$ cat src/rtl/uart_tx_arbiter.sv
// uart_tx_arbiter: round-robin share of one UART transmitter between the
// monitor (port 0) and the CPU output fifo drain (port 1). Each byte is handed
// over as a one-cycle transmit pulse, and an inter-character gap is added
// after the uart reports idle.
module uart_tx_arbiter #(
  parameter int unsigned GAP       = 16'hfff,
  parameter int unsigned CNT_WIDTH = 16
) (
  input  logic                 clk,
  input  logic                 rst,
  input  logic                 valid0,
  input  logic [7:0]           data0,
  output logic                 ack0,
  input  logic                 valid1,
  input  logic [7:0]           data1,
  output logic                 ack1,
  output logic [7:0]           tx_byte,
  output logic                 transmit,
  input  logic                 is_transmitting,
  output logic                 busy,
  output logic [CNT_WIDTH-1:0] sent_count
);

  typedef enum logic [1:0] {
    ST_IDLE,
    ST_START,
    ST_BUSY,
    ST_GAP
  } state_t;

  // The gap counter counts down from GAP-1 to 0, which gives exactly GAP cycles.
  localparam logic [CNT_WIDTH-1:0] GAP_LOAD = CNT_WIDTH'(GAP - 1);

  state_t               state_q,      state_d;
  logic [CNT_WIDTH-1:0] gap_cnt_q,    gap_cnt_d;
  logic                 last_grant_q, last_grant_d;
  logic [7:0]           tx_byte_q,    tx_byte_d;
  logic                 transmit_q,   transmit_d;
  logic                 ack0_q,       ack0_d;
  logic                 ack1_q,       ack1_d;
  logic                 busy_q,       busy_d;
  logic [CNT_WIDTH-1:0] sent_count_q, sent_count_d;
  logic                 grant1;

  // Next-state and output logic: arbitration happens only in IDLE. Pulses default to low.
  always_comb begin
    // NOTE: every signal gets a default before the case, so no path leaves one unassigned and no latch is inferred.
    state_d      = state_q;
    gap_cnt_d    = gap_cnt_q;
    last_grant_d = last_grant_q;
    tx_byte_d    = tx_byte_q;
    sent_count_d = sent_count_q;
    transmit_d   = 1'b0;
    ack0_d       = 1'b0;
    ack1_d       = 1'b0;
    // If both ports are valid, the port that did not win last time gets the byte.
    grant1       = valid1 && (!valid0 || !last_grant_q);

    unique case (state_q)
      ST_IDLE: begin
        if ((valid0 || valid1) && !is_transmitting) begin
          tx_byte_d    = grant1 ? data1 : data0;
          transmit_d   = 1'b1;
          ack0_d       = !grant1;
          ack1_d       = grant1;
          last_grant_d = grant1;
          sent_count_d = sent_count_q + CNT_WIDTH'(1);
          state_d      = ST_START;
        end
      end
      // Wait one cycle so that is_transmitting from the uart has time to rise.
      ST_START: state_d = ST_BUSY;
      ST_BUSY: begin
        if (!is_transmitting) begin
          if (GAP == 0) begin
            state_d = ST_IDLE;
          end else begin
            gap_cnt_d = GAP_LOAD;
            state_d   = ST_GAP;
          end
        end
      end
      ST_GAP: begin
        if (gap_cnt_q == '0) begin
          state_d = ST_IDLE;
        end else begin
          gap_cnt_d = gap_cnt_q - CNT_WIDTH'(1);
        end
      end
      default: state_d = ST_IDLE;
    endcase

    busy_d = (state_d != ST_IDLE);
  end

  // State and output registers, with a synchronous reset that takes priority over everything.
  always_ff @(posedge clk) begin
    // NOTE: sequential state uses non-blocking assignments, so every flop samples values from before the edge.
    if (rst) begin
      state_q      <= ST_IDLE;
      gap_cnt_q    <= '0;
      last_grant_q <= 1'b1;
      tx_byte_q    <= 8'h00;
      transmit_q   <= 1'b0;
      ack0_q       <= 1'b0;
      ack1_q       <= 1'b0;
      busy_q       <= 1'b0;
      sent_count_q <= '0;
    end else begin
      state_q      <= state_d;
      gap_cnt_q    <= gap_cnt_d;
      last_grant_q <= last_grant_d;
      tx_byte_q    <= tx_byte_d;
      transmit_q   <= transmit_d;
      ack0_q       <= ack0_d;
      ack1_q       <= ack1_d;
      busy_q       <= busy_d;
      sent_count_q <= sent_count_d;
    end
  end

  assign tx_byte    = tx_byte_q;
  assign transmit   = transmit_q;
  assign ack0       = ack0_q;
  assign ack1       = ack1_q;
  assign busy       = busy_q;
  assign sent_count = sent_count_q;

endmodule

$ cat config.mk
export PLATFORM = asap7
export DESIGN_NAME = uart_tx_arbiter
export DESIGN_NICKNAME = d
export VERILOG_FILES = /design/src/rtl/uart_tx_arbiter.sv
export SDC_FILE = /design/constraint.sdc
export NUM_CORES = 1
export LEC_CHECK = 0
export ABC_AREA = 1
export BUFFER_PORTS_ARGS = -buffer_cell BUFx2_ASAP7_75t_R
export CORE_MARGIN = 1
export CORE_UTILIZATION = 45
export CORNER = TC
export CTS_CLUSTER_DIAMETER = 8
export DETAILED_ROUTE_END_ITERATION = 8
export PLACE_DENSITY = 0.81
export SLEW_MARGIN = 10
export SYNTH_ARGS = -nofsm -noshare
export SYNTH_HDL_FRONTEND = slang
export SYNTH_SLANG_ARGS = --single-unit
$ cat constraint.sdc
# times in ps, capacitances in fF
create_clock -name clk -period 245 [get_ports clk]
set_input_delay 12.25 -clock clk [delete_from_list [all_inputs] [get_ports clk]]
set_output_delay 12.25 -clock clk [all_outputs]
set_load 3 [all_outputs]
# Word level (Yosys, flattened, before mapping)
# Index checks and enable logic that the tools add are counted.
# word_totals
elab_cells	43
regBits	47
# op_classes
bitwise_logic	2
addsub	2
mux	9
reduce_logical	16
n_eq_ne	5
# op_table
op	n
$mux 16	2
$pmux 16 s2	1
$add 16x1->16 const B	1
$logic_not 16->1	1
$sub 16x1->16 const B	1
$mux 8	1
$pmux 2 s4	1
$mux 2	3
$eq 2x2->1 const B	2
$logic_not 1->1	4
$ne 2x2->1 const B	2
$reduce_bool 2->1	2
$reduce_and 3->1	1
$reduce_or 3->1	1
$eq 2x1->1 const B	1
$logic_and 1x1->1	2
$logic_not 2->1	1
$logic_or 1x1->1	2
$not 1->1	2
$reduce_and 2->1	1
$reduce_or 2->1	1
$mux 1	1

# Logic depth before layout (Yosys ltp)
# Gate-level depths: netlist of the first run.
# logic_depth
word_depth	5
mapped_depth	9

# Worst setup path after synthesis of the first run
# Ideal clock, no wire load.
# synth_timing
path_kind	flip-flop to flip-flop
startpoint	register gap_cnt_q[0]
endpoint	register gap_cnt_q[0]
t_arrival_ps	253.8
period_less_slack_ps	272.5
path_buffers	1
required_time_ps	226.3
path_stages_with_launch	10
setup_time_ps	18.7
setup_slack_ps	-27.5
path_cell_list	DFFHQNx1 > NAND2x2 > NOR2x2 > AND2x4 > AND3x4 > AOI21x1 > INVx2 > BUFx6f > AND2x4 > NOR2x2
# synth_between
elab_chain_len	3
# synth_rtl
item	line_no	text
start: declaration	35	logic [CNT_WIDTH-1:0] gap_cnt_q, gap_cnt_d;
start signal: assignment	111	gap_cnt_q <= gap_cnt_d;
$sub 16x1->16 or $logic_not 16->1 (tied branches)	87, 84	
$mux 16 or $ne 2x2->1 (tied branches)	--	
$pmux 16 s2 or $reduce_and 3->1 (tied branches)	--	
# Parallel ways exist; a longest one is shown, timed or not. The select of a mux whose other input is x is not followed.
# A chain may end at the register's enable or synchronous reset.

# Worst setup path after layout of the first run
# layout_timing
startpoint	register sent_count_q[2], in the netlist sent_count[2]
endpoint	register sent_count_q[11], in the netlist sent_count[11]
# layout_between
elab_chain_len	1
# layout_rtl
item	line_no	text
start: declaration	42	logic [CNT_WIDTH-1:0] sent_count_q, sent_count_d;
start signal: assignment	118	sent_count_q <= sent_count_d;
$add 16x1->16	67	sent_count_d = sent_count_q + CNT_WIDTH'(1);
# Every way passes these cells.

==> results of run 1 <==
[state kept, by name, summed over array words and instances, names as in the netlist]
signal and cells:
ack0 1, ack1 1, gap_cnt_q 16, last_grant_q 1, busy 1, sent_count 16, state_q 2, tx_byte 8
transmit 1
[cell families (layout without fill, tap and decap cells)]
logic type                Yosys count  after routing  synth area share, %
xor gates and xnor gates            4              4                 1.70
DFF                                47             47                 36.4
and+or+nand+nor                   111            111                 29.1
AOI/OAI and AO/OA                  86             86                 24.1
buffers and inverters              62            179                 8.78
[layout by cell type (no fill, tap or decap), types with 8 or more instances in the layout]
master,n
OA21x2,21
INVx1,48
DFFHQNx1,47
BUFx2,72
AND2x2,16
AO21x1,26
NAND2x1,25
AOI21x1,23
OAI21x1,8
BUFx3,51
NOR2x1,23
AND3x1,20
[report_power, final]
group          switching (mW)  internal [mW]  leakage (nW)  total (mW)
registers             0.00775          0.246          10.4       0.254
logic                  0.0985          0.108          36.2       0.207
clock network          0.0830          0.105          1.93       0.188
total                   0.189          0.459          48.5       0.648
[final timing paths]
kind                                     from                          end  slack [ps]  depth (start not counted)
setup / recovery   sent_count[2]$_SDFFE_PP0P_  sent_count[11]$_SDFFE_PP0P_          -3                          8
setup reg to reg   sent_count[2]$_SDFFE_PP0P_  sent_count[11]$_SDFFE_PP0P_          -3                          8
hold / removal                       data1[6]      tx_byte[6]$_SDFFE_PP0P_           3                          4
hold reg to reg   sent_count[11]$_SDFFE_PP0P_  sent_count[11]$_SDFFE_PP0P_          56                          1
[metal layers]
layer	GRT usage (%)	vias to the layer above
M7	0	-
M6	0	0
M5	2.99	0
M4	2.42	40
M3	16.4	159
M2	14.9	1570
M1	-	1233
[cell type report]
class | count | share of cell area, %
Clock inverter | 1 | 0.234
Inverter | 50 | 4.45
Timing Repair Buffer | 121 | 19.6
Tap cell | 66 | 3.86
Sequential cell | 47 | 27.5
Clock buffer | 7 | 2.49
Multi-Input combinational cell | 201 | 41.9
[repair_timing]
action,in CTS,in global routing
cloned,0,0
resized for setup,0,3
endpoints found under the hold margin,15,1
pin swaps,2,8
setup buffers,2,6
hold buffers,18,1
endpoints found under the setup margin,2,26
[per-stage QoR]
step	std cells	utilization, %	power [mW]	setup TNS [ps]	cell area [sq um]
global placement	458	57.3	0.458	0	46.3
finish	493	61.7	0.648	-5.78	49.8
floorplan	310	-	0.403	-254	37.8
CTS	486	60.8	0.646	-3.28	49.1
detailed placement	458	57.3	0.460	0	46.3
global route	493	61.7	0.664	-88.1	49.8
[tightest hold or removal path: stages]
cell    delay, ps
BUFx2          15
AO21x1         19
OA21x2         22
BUFx2          17
==> flow_summary.yaml, run 1 <==
die:
  rows: 33
  dieArea_sq_um: 124
  die_h_microns: 11.2
  coreArea_sq_um: 80.8
  ios: 49
  die_x_microns: 11.2
  start_util_pct: 46.6
layout:
  drive_above_1_share_pct: 44.7
  multi_input_area_sq_um: 20.9
  syn2layout_area_growth_pct: 32.3
  regArea_sq_um: 13.7
  fillers: 404
  diodes: 0
  fin_nets: 447
route:
  highest_layer: "M5"
  drc: 0
  drtAntennaViolNets: 0
  first_iter_violations: 36
  m4_length_microns: 62
  via_count: 3002
  drt-m2-wl_microns: 263
  dr.pass1.iters: 4
  via_per_inst: 6.09
  wire_per_inst_microns: 1.56
  wirelength_microns: 770
  wl_m3_microns: 405
timing:
  skew_ps: 7.16
  relSlewSlack_pct: 74.2
  rsz0062_at_grt: "true"
  max_freq_mhz: 4030
  fin_ws_ps: -3.07
  hold_viol: 0
  setup_violations: 2
  period_needed_ps: 248
  maxSlewViolCount: 0
  worst_pin_slew_ps: 82.6
  period_share_pct: 101
  fin_hold_ws_ps: 2.58
min_path:
  hp-class: "input port to flop"
clocking:
  path_clk_slew_ps: 50
  cts_buffer_depth: 2
  clock_sinks: 47
  h-tree-depth: 2
  clk_latency_ps: 60
  cts_made_buffers: 5
  cts_tree: "done"
  cts_root_buf: "BUFx2"
synth:
  yosys_warnings: 1
  async_flop_share_pct: 0
  synth_fp_nets: 331
  synth_commonest_cells: "INVx1, DFFHQNx1, AO21x1, NOR2x1, NAND2x1"
  synth_top_cells_by_area: "DFFHQNx1, AOI21x1, AO21x1"
  seq_area_frac_synth_pct: 36.4
  synth_seq_cells: 47
  synth_largest_area_cell: "DFFHQNx1"
  synth_top_area_share_pct: 36.4
  avgSynthCellArea_sq_um: 0.122
  synth_ff_type: "DFFHQNx1"
  synthDistinctLibCells: 30
  synth_area_sq_um: 37.7
  synth.most_common_cell: "INVx1"
  synthesis.instances: 310
setup_path:
  cpMostUsedCell: "NAND2x1"
  cp_max_fo: 3
  startpoint_type: "flop"
  crit_family: "simple AND/OR/NAND/NOR gates"
  cp_data_arrival_time_ps: 292
  crit_required_ps: 289
  cp_num_buf_inv: 0
  path_class: "flop to flop"
  critical-path-slowest-cell: "DFFHQNx1"
  cp_cell_sequence: "NOR2x1 -> NAND2x1 -> NOR3x1 -> NAND2x2 -> NOR2x2 -> NAND3x1 -> NAND2x1 -> AOI21x1"
  crit_path_end_kind: "flop"
  critical_path.max_stage_delay_ps: 67
grt:
  grt_overflow_total: 0
  grt_max_degree: 30
  grt_first_pass_wirelength_mm: 1.23
  track_usage_pct: 7.59
  grt_pass1_vias: 2947
power_and_ir_drop:
  leakage_nw: 48.5
  ir_drop_uv: 3830
  p_per_area_mw_per_mm2: 13000
outcome:
  status: "complete, but fails checks"
  violations: "negative setup slack"
place:
  dp_slack_ps: 6.17
  hpwl_microns: 558
  portBuffers: 48
  gp_congestion: 0.560
flow_run:
  drv_cap: 0
Power figures use the tool's default switching activity.
==> run 2: changes to the inputs <==
--- a/config.mk
+++ b/config.mk
@@ -12,7 +12,7 @@
 export CORNER = TC
 export CTS_CLUSTER_DIAMETER = 8
 export DETAILED_ROUTE_END_ITERATION = 8
-export PLACE_DENSITY = 0.81
+export PLACE_DENSITY = 0.78
 export SLEW_MARGIN = 10
 export SYNTH_ARGS = -nofsm -noshare
 export SYNTH_HDL_FRONTEND = slang
==> constraint.sdc (replaced) <==
# times in ps, capacitances in fF
create_clock -name clk -period 310 [get_ports clk]
set_input_delay 15.5 -clock clk [delete_from_list [all_inputs] [get_ports clk]]
set_output_delay 15.5 -clock clk [all_outputs]
set_load 3 [all_outputs]
==> flow_summary.yaml, run 2 (synthesized netlist as in run 1, its figures left out) <==
setup_path:
  cp_data_arrival_time_ps: 340
  crit_required_ps: 355
  critical_path.max_stage_delay_ps: 78
  crit_family: "simple AND/OR/NAND/NOR gates"
  cp_cell_sequence: "NAND2x2 -> NOR2x2 -> AND2x4 -> AND3x4 -> AOI21x1 -> INVx2 -> AND2x2 -> NOR2x2"
  startpoint_type: "flop"
  cp_max_fo: 11
  crit_path_end_kind: "flop"
  path_class: "flop to flop"
  critical-path-slowest-cell: "DFFHQNx1"
  cp_num_buf_inv: 1
  cpMostUsedCell: "NOR2x2"
place:
  gp_congestion: 0.548
  dp_slack_ps: 19.0
  dp_cells: 418
  portBuffers: 48
  placed_area_sq_um: 42.5
  hpwl_microns: 495
timing:
  rsz0062_at_grt: "false"
  skew_ps: 7.16
  setup_violations: 0
  fin_hold_ws_ps: 7.25
  setup_tns_ps: 0
  fin_ws_ps: 14.6
  period_needed_ps: 295
  max_freq_mhz: 3390
  worst_pin_slew_ps: 151
  hold_viol: 0
  maxSlewViolCount: 0
  period_share_pct: 95.3
  relSlewSlack_pct: 53.0
grt:
  track_usage_pct: 6.81
  grt_first_pass_wirelength_mm: 1.11
  grt_max_degree: 20
  grt_pass1_vias: 2695
  grt_overflow_total: 0
clocking:
  cts_buffer_depth: 2
  cts_resized: 0
  cts_tree: "done"
  cts_root_buf: "BUFx2"
  clk_latency_ps: 59
  path_clk_slew_ps: 49
  cts_setup_buffers: 0
  cts_made_buffers: 5
  h-tree-depth: 2
  clock_sinks: 47
layout:
  fin_nets: 398
  design_area_sq_um: 44.8
  layout_commonest_cell: "BUFx2"
  final_cell_mix: "BUFx2, INVx1, DFFHQNx1, NOR2x1, AO21x1"
  final-instance-count-excl-fill: 444
  drive_above_1_share_pct: 36.5
  finish.utilization_pct: 55.5
  syn2layout_area_growth_pct: 19.0
  diodes: 0
route:
  first_iter_violations: 34
  wire_per_inst_microns: 1.49
  wl_m3_microns: 321
  m4_length_microns: 44
  drtAntennaViolNets: 0
  highest_layer: "M5"
  wirelength_microns: 662
  drc: 0
  dr.pass1.iters: 2
  drt-m2-wl_microns: 256
  via_count: 2682
  via_per_inst: 6.04
die:
  die_x_microns: 11.2
  rows: 33
  dieArea_sq_um: 124
  coreArea_sq_um: 80.8
  die_h_microns: 11.2
  ios: 49
  start_util_pct: 46.6
power_and_ir_drop:
  p_per_area_mw_per_mm2: 9610
  power_uw: 431
  leakage_nw: 38.6
  ir_drop_uv: 2660
flow_run:
  drv_cap: 0
outcome:
  status: "complete, no violations"
min_path:
  hp-class: "input port to flop"
==> run 2: cell count changes in the layout (fill, tap and decap cells not counted), sizes merged <==
cell,change
CKINVDC,+1
BUF,-50
==> run 2: area by class of cell <==
| cell class | instances | area [sq um] |
|---|---|---|
| Tap cell | 66 | 1.92 |
| Multi-Input combinational cell | 201 | 20.7 |
| Clock buffer | 6 | 0.569 |
| Fill cell | 437 | 36.0 |
| Timing Repair Buffer | 72 | 5.34 |
| Clock inverter | 2 | 0.423 |
| Sequential cell | 47 | 13.7 |
| Inverter | 50 | 2.22 |
==> run 2: report_power, final <==
group / internal (mW) / total, mW / switching [mW]
combinational: 0.0611 / 0.128 / 0.0672
sequential: 0.195 / 0.204 / 0.00919
clock: 0.0348 / 0.0990 / 0.0642
==> run 2: worst reg2reg max path: cells and delay by family, from the launching register on <==
family,cells,stage delay (ps)
DFF,1,78
AOI/OAI and AO/OA,1,17
and+or+nand+nor,6,161
buffers and inverters,1,27
==> run 2: timing repair <==
item                                    4_1_cts  5_1_grt
endpoints found under the setup margin        0        0
endpoints found under the hold margin        15        0
hold buffers                                 18        0
==> run 2: routing by layer <==
layer / vias to the layer above / track usage [%]
M7: - / 0
M6: 0 / 0
M5: 0 / 3.12
M4: 37 / 2.25
M3: 97 / 13.8
M2: 1413 / 14.0
M1: 1135 / -
==> run 2: worst paths after layout <==
check / end / startpoint / slack, ps / cells past startpoint
worst max-delay path: gap_cnt_q[12]$_SDFFE_PP0P_ / gap_cnt_q[0]$_SDFFE_PP0P_ / 15 / 8
worst min-delay path: tx_byte[3]$_SDFFE_PP0P_ / data1[3] / 7 / 4
worst max register to register: gap_cnt_q[12]$_SDFFE_PP0P_ / gap_cnt_q[0]$_SDFFE_PP0P_ / 15 / 8
worst min register to register: sent_count[6]$_SDFFE_PP0P_ / sent_count[6]$_SDFFE_PP0P_ / 56 / 1
==> run 3: changes to the inputs <==
==> constraint.sdc (replaced) <==
# times in ps, capacitances in fF
create_clock -name clk -period 300 [get_ports clk]
set_input_delay 15 -clock clk [delete_from_list [all_inputs] [get_ports clk]]
set_output_delay 15 -clock clk [all_outputs]
set_load 3 [all_outputs]
==> flow_summary.yaml, run 3 (synthesized netlist as in run 1, its figures left out) <==
timing:
  setup_tns_ps: 0
  period_share_pct: 95.0
  fin_ws_ps: 14.9
  max_freq_mhz: 3510
  setup_violations: 0
  maxSlewViolCount: 0
  relSlewSlack_pct: 70.1
  skew_ps: 7.77
  worst_pin_slew_ps: 95.7
  rsz0062_at_grt: "false"
  hold_viol: 0
  period_needed_ps: 285
clocking:
  cts_buffer_depth: 2
  path_clk_slew_ps: 52
  cts_made_buffers: 5
  cts_tree: "done"
  h-tree-depth: 2
  cts_root_buf: "BUFx2"
  clock_sinks: 47
  clk_latency_ps: 61
route:
  dr.pass1.iters: 3
  first_iter_violations: 81
  drc: 0
  via_count: 2757
  wire_per_inst_microns: 1.53
  drtAntennaViolNets: 0
  via_per_inst: 6.20
  wirelength_microns: 679
power_and_ir_drop:
  internal_power_uw: 320
  seq_power_share_pct: 44.8
  leakage_nw: 39.3
  swShare_pct: 31.8
  ir_drop_uv: 3110
  power_frac_comb_pct: 28.5
  power_frac_clock_pct: 26.8
  p_switching_uw: 149
  p_per_area_mw_per_mm2: 10300
setup_path:
  cp_cell_sequence: "NAND2x2 -> NOR2x2 -> AND2x4 -> AND3x4 -> AOI21x1 -> INVx2 -> AND2x2 -> NOR2x2"
  crit_family: "simple AND/OR/NAND/NOR gates"
  path_class: "flop to flop"
  critical-path-slowest-cell: "DFFHQNx1"
  crit_required_ps: 351
  reg2reg_depth: 8
  r2r-end: "gap_cnt_q[12]$_SDFFE_PP0P_"
  cpMostUsedCell: "NOR2x2"
  crit_path_end_kind: "flop"
  startpoint_type: "flop"
  reg2reg_from: "gap_cnt_q[1]$_SDFFE_PP0P_"
  r2r_slack_ps: 15
  cp_max_fo: 11
  cp_num_buf_inv: 1
  critical_path.max_stage_delay_ps: 75
  cp_data_arrival_time_ps: 336
min_path:
  hp-class: "input port to flop"
  min_to: "tx_byte[4]$_SDFFE_PP0P_"
  holdCritStartpoint: "data1[4]"
  min_delay_path_depth: 4
place:
  dp_slack_ps: 7.93
  portBuffers: 48
  hpwl_microns: 485
  gp_congestion: 0.542
layout:
  final_cell_mix: "BUFx2, INVx1, DFFHQNx1, NOR2x1, AO21x1"
  fin_nets: 399
  syn2layout_area_growth_pct: 20.5
  layout_commonest_cell: "BUFx2"
  drive_above_1_share_pct: 36.7
  diodes: 0
die:
  die_h_microns: 11.2
  die_x_microns: 11.2
  ios: 49
  start_util_pct: 46.6
  coreArea_sq_um: 80.8
  dieArea_sq_um: 124
  rows: 33
outcome:
  status: "complete, no violations"
grt:
  grt_max_degree: 30
  grt_pass1_vias: 2702
  grt_overflow_total: 0
  grt_first_pass_wirelength_mm: 1.17
  track_usage_pct: 7.11
flow_run:
  drv_cap: 0
-- run 3: worst max-delay path by stage --
| stage | cells past startpoint | endpoint | startpoint | slack, ps |
|---|---|---|---|---|
| floorplan | 9 | gap_cnt_q[0]$_SDFFE_PP0P_ | gap_cnt_q[0]$_SDFFE_PP0P_ | 28 |
| global placement | 8 | gap_cnt_q[12]$_SDFFE_PP0P_ | gap_cnt_q[0]$_SDFFE_PP0P_ | 14 |
| detailed placement | 8 | gap_cnt_q[12]$_SDFFE_PP0P_ | gap_cnt_q[0]$_SDFFE_PP0P_ | 8 |
| CTS | 8 | gap_cnt_q[12]$_SDFFE_PP0P_ | gap_cnt_q[0]$_SDFFE_PP0P_ | 1 |
| global route | 8 | sent_count[13]$_SDFFE_PP0P_ | sent_count[0]$_SDFFE_PP0P_ | 2 |
| finish | 8 | gap_cnt_q[12]$_SDFFE_PP0P_ | gap_cnt_q[1]$_SDFFE_PP0P_ | 15 |
-- run 3: per-layer routing --
layer | global-route usage (%) | wire length (microns) | vias to the layer above | part of all wire, %
M5 | 3.15 | 40 | 0 | 5.9
M2 | 15.3 | 262 | 1453 | 39
M7 | 0 | 0 | - | 0
M4 | 2.35 | 49 | 44 | 7.2
M1 | - | - | 1137 | -
M3 | 13.9 | 327 | 123 | 48
M6 | 0 | 0 | 0 | 0
-- run 3: metrics by stage --
step	utilization, %	power (mW)	cell area (sq um)	std cells	hold WS (ps)
after floorplan	-	0.328	37.7	310	43.4
after global placement	52.6	0.344	42.5	417	57.0
after detailed placement	52.6	0.346	42.5	417	57.6
after CTS	56.0	0.470	45.3	443	2.57
after global routing	56.2	0.484	45.4	445	0.0514
final	56.2	0.470	45.4	445	3.74
-- run 3: power by group through the flow --
stage          clock network (mW)  logic (mW)  registers [mW]
6_report                    0.126       0.134           0.210
5_1_grt                     0.133       0.140           0.211
3_5_place_dp                    0       0.127           0.219
4_1_cts                     0.127       0.133           0.211
3_3_place_gp                    0       0.125           0.219
2_1_floorplan                   0       0.110           0.218
-- run 3: cell type report --
class,count,area [sq um]
Fill cell,443,35.4
Tap cell,66,1.92
Inverter,50,2.22
Multi-Input combinational cell,201,20.7
Clock inverter,2,0.642
Sequential cell,47,13.7
Timing Repair Buffer,73,5.47
Clock buffer,6,0.802
-- run 3: worst register-to-register path, stage by stage, from the launching register on --
cell and delay [ps]:
DFFHQNx1 75, NAND2x2 27, NOR2x2 24, AND2x4 32, AND3x4 29, AOI21x1 17, INVx2 28, AND2x2 35
NOR2x2 10
-- run 3: timing repair --
| action | 4_1_cts | 5_1_grt |
|---|---|---|
| hold endpoints to repair | 18 | 1 |
| hold buffers | 18 | 1 |
| endpoints found under the setup margin | 0 | 2 |
| resized for setup | 0 | 0 |
| setup buffers | 0 | 1 |
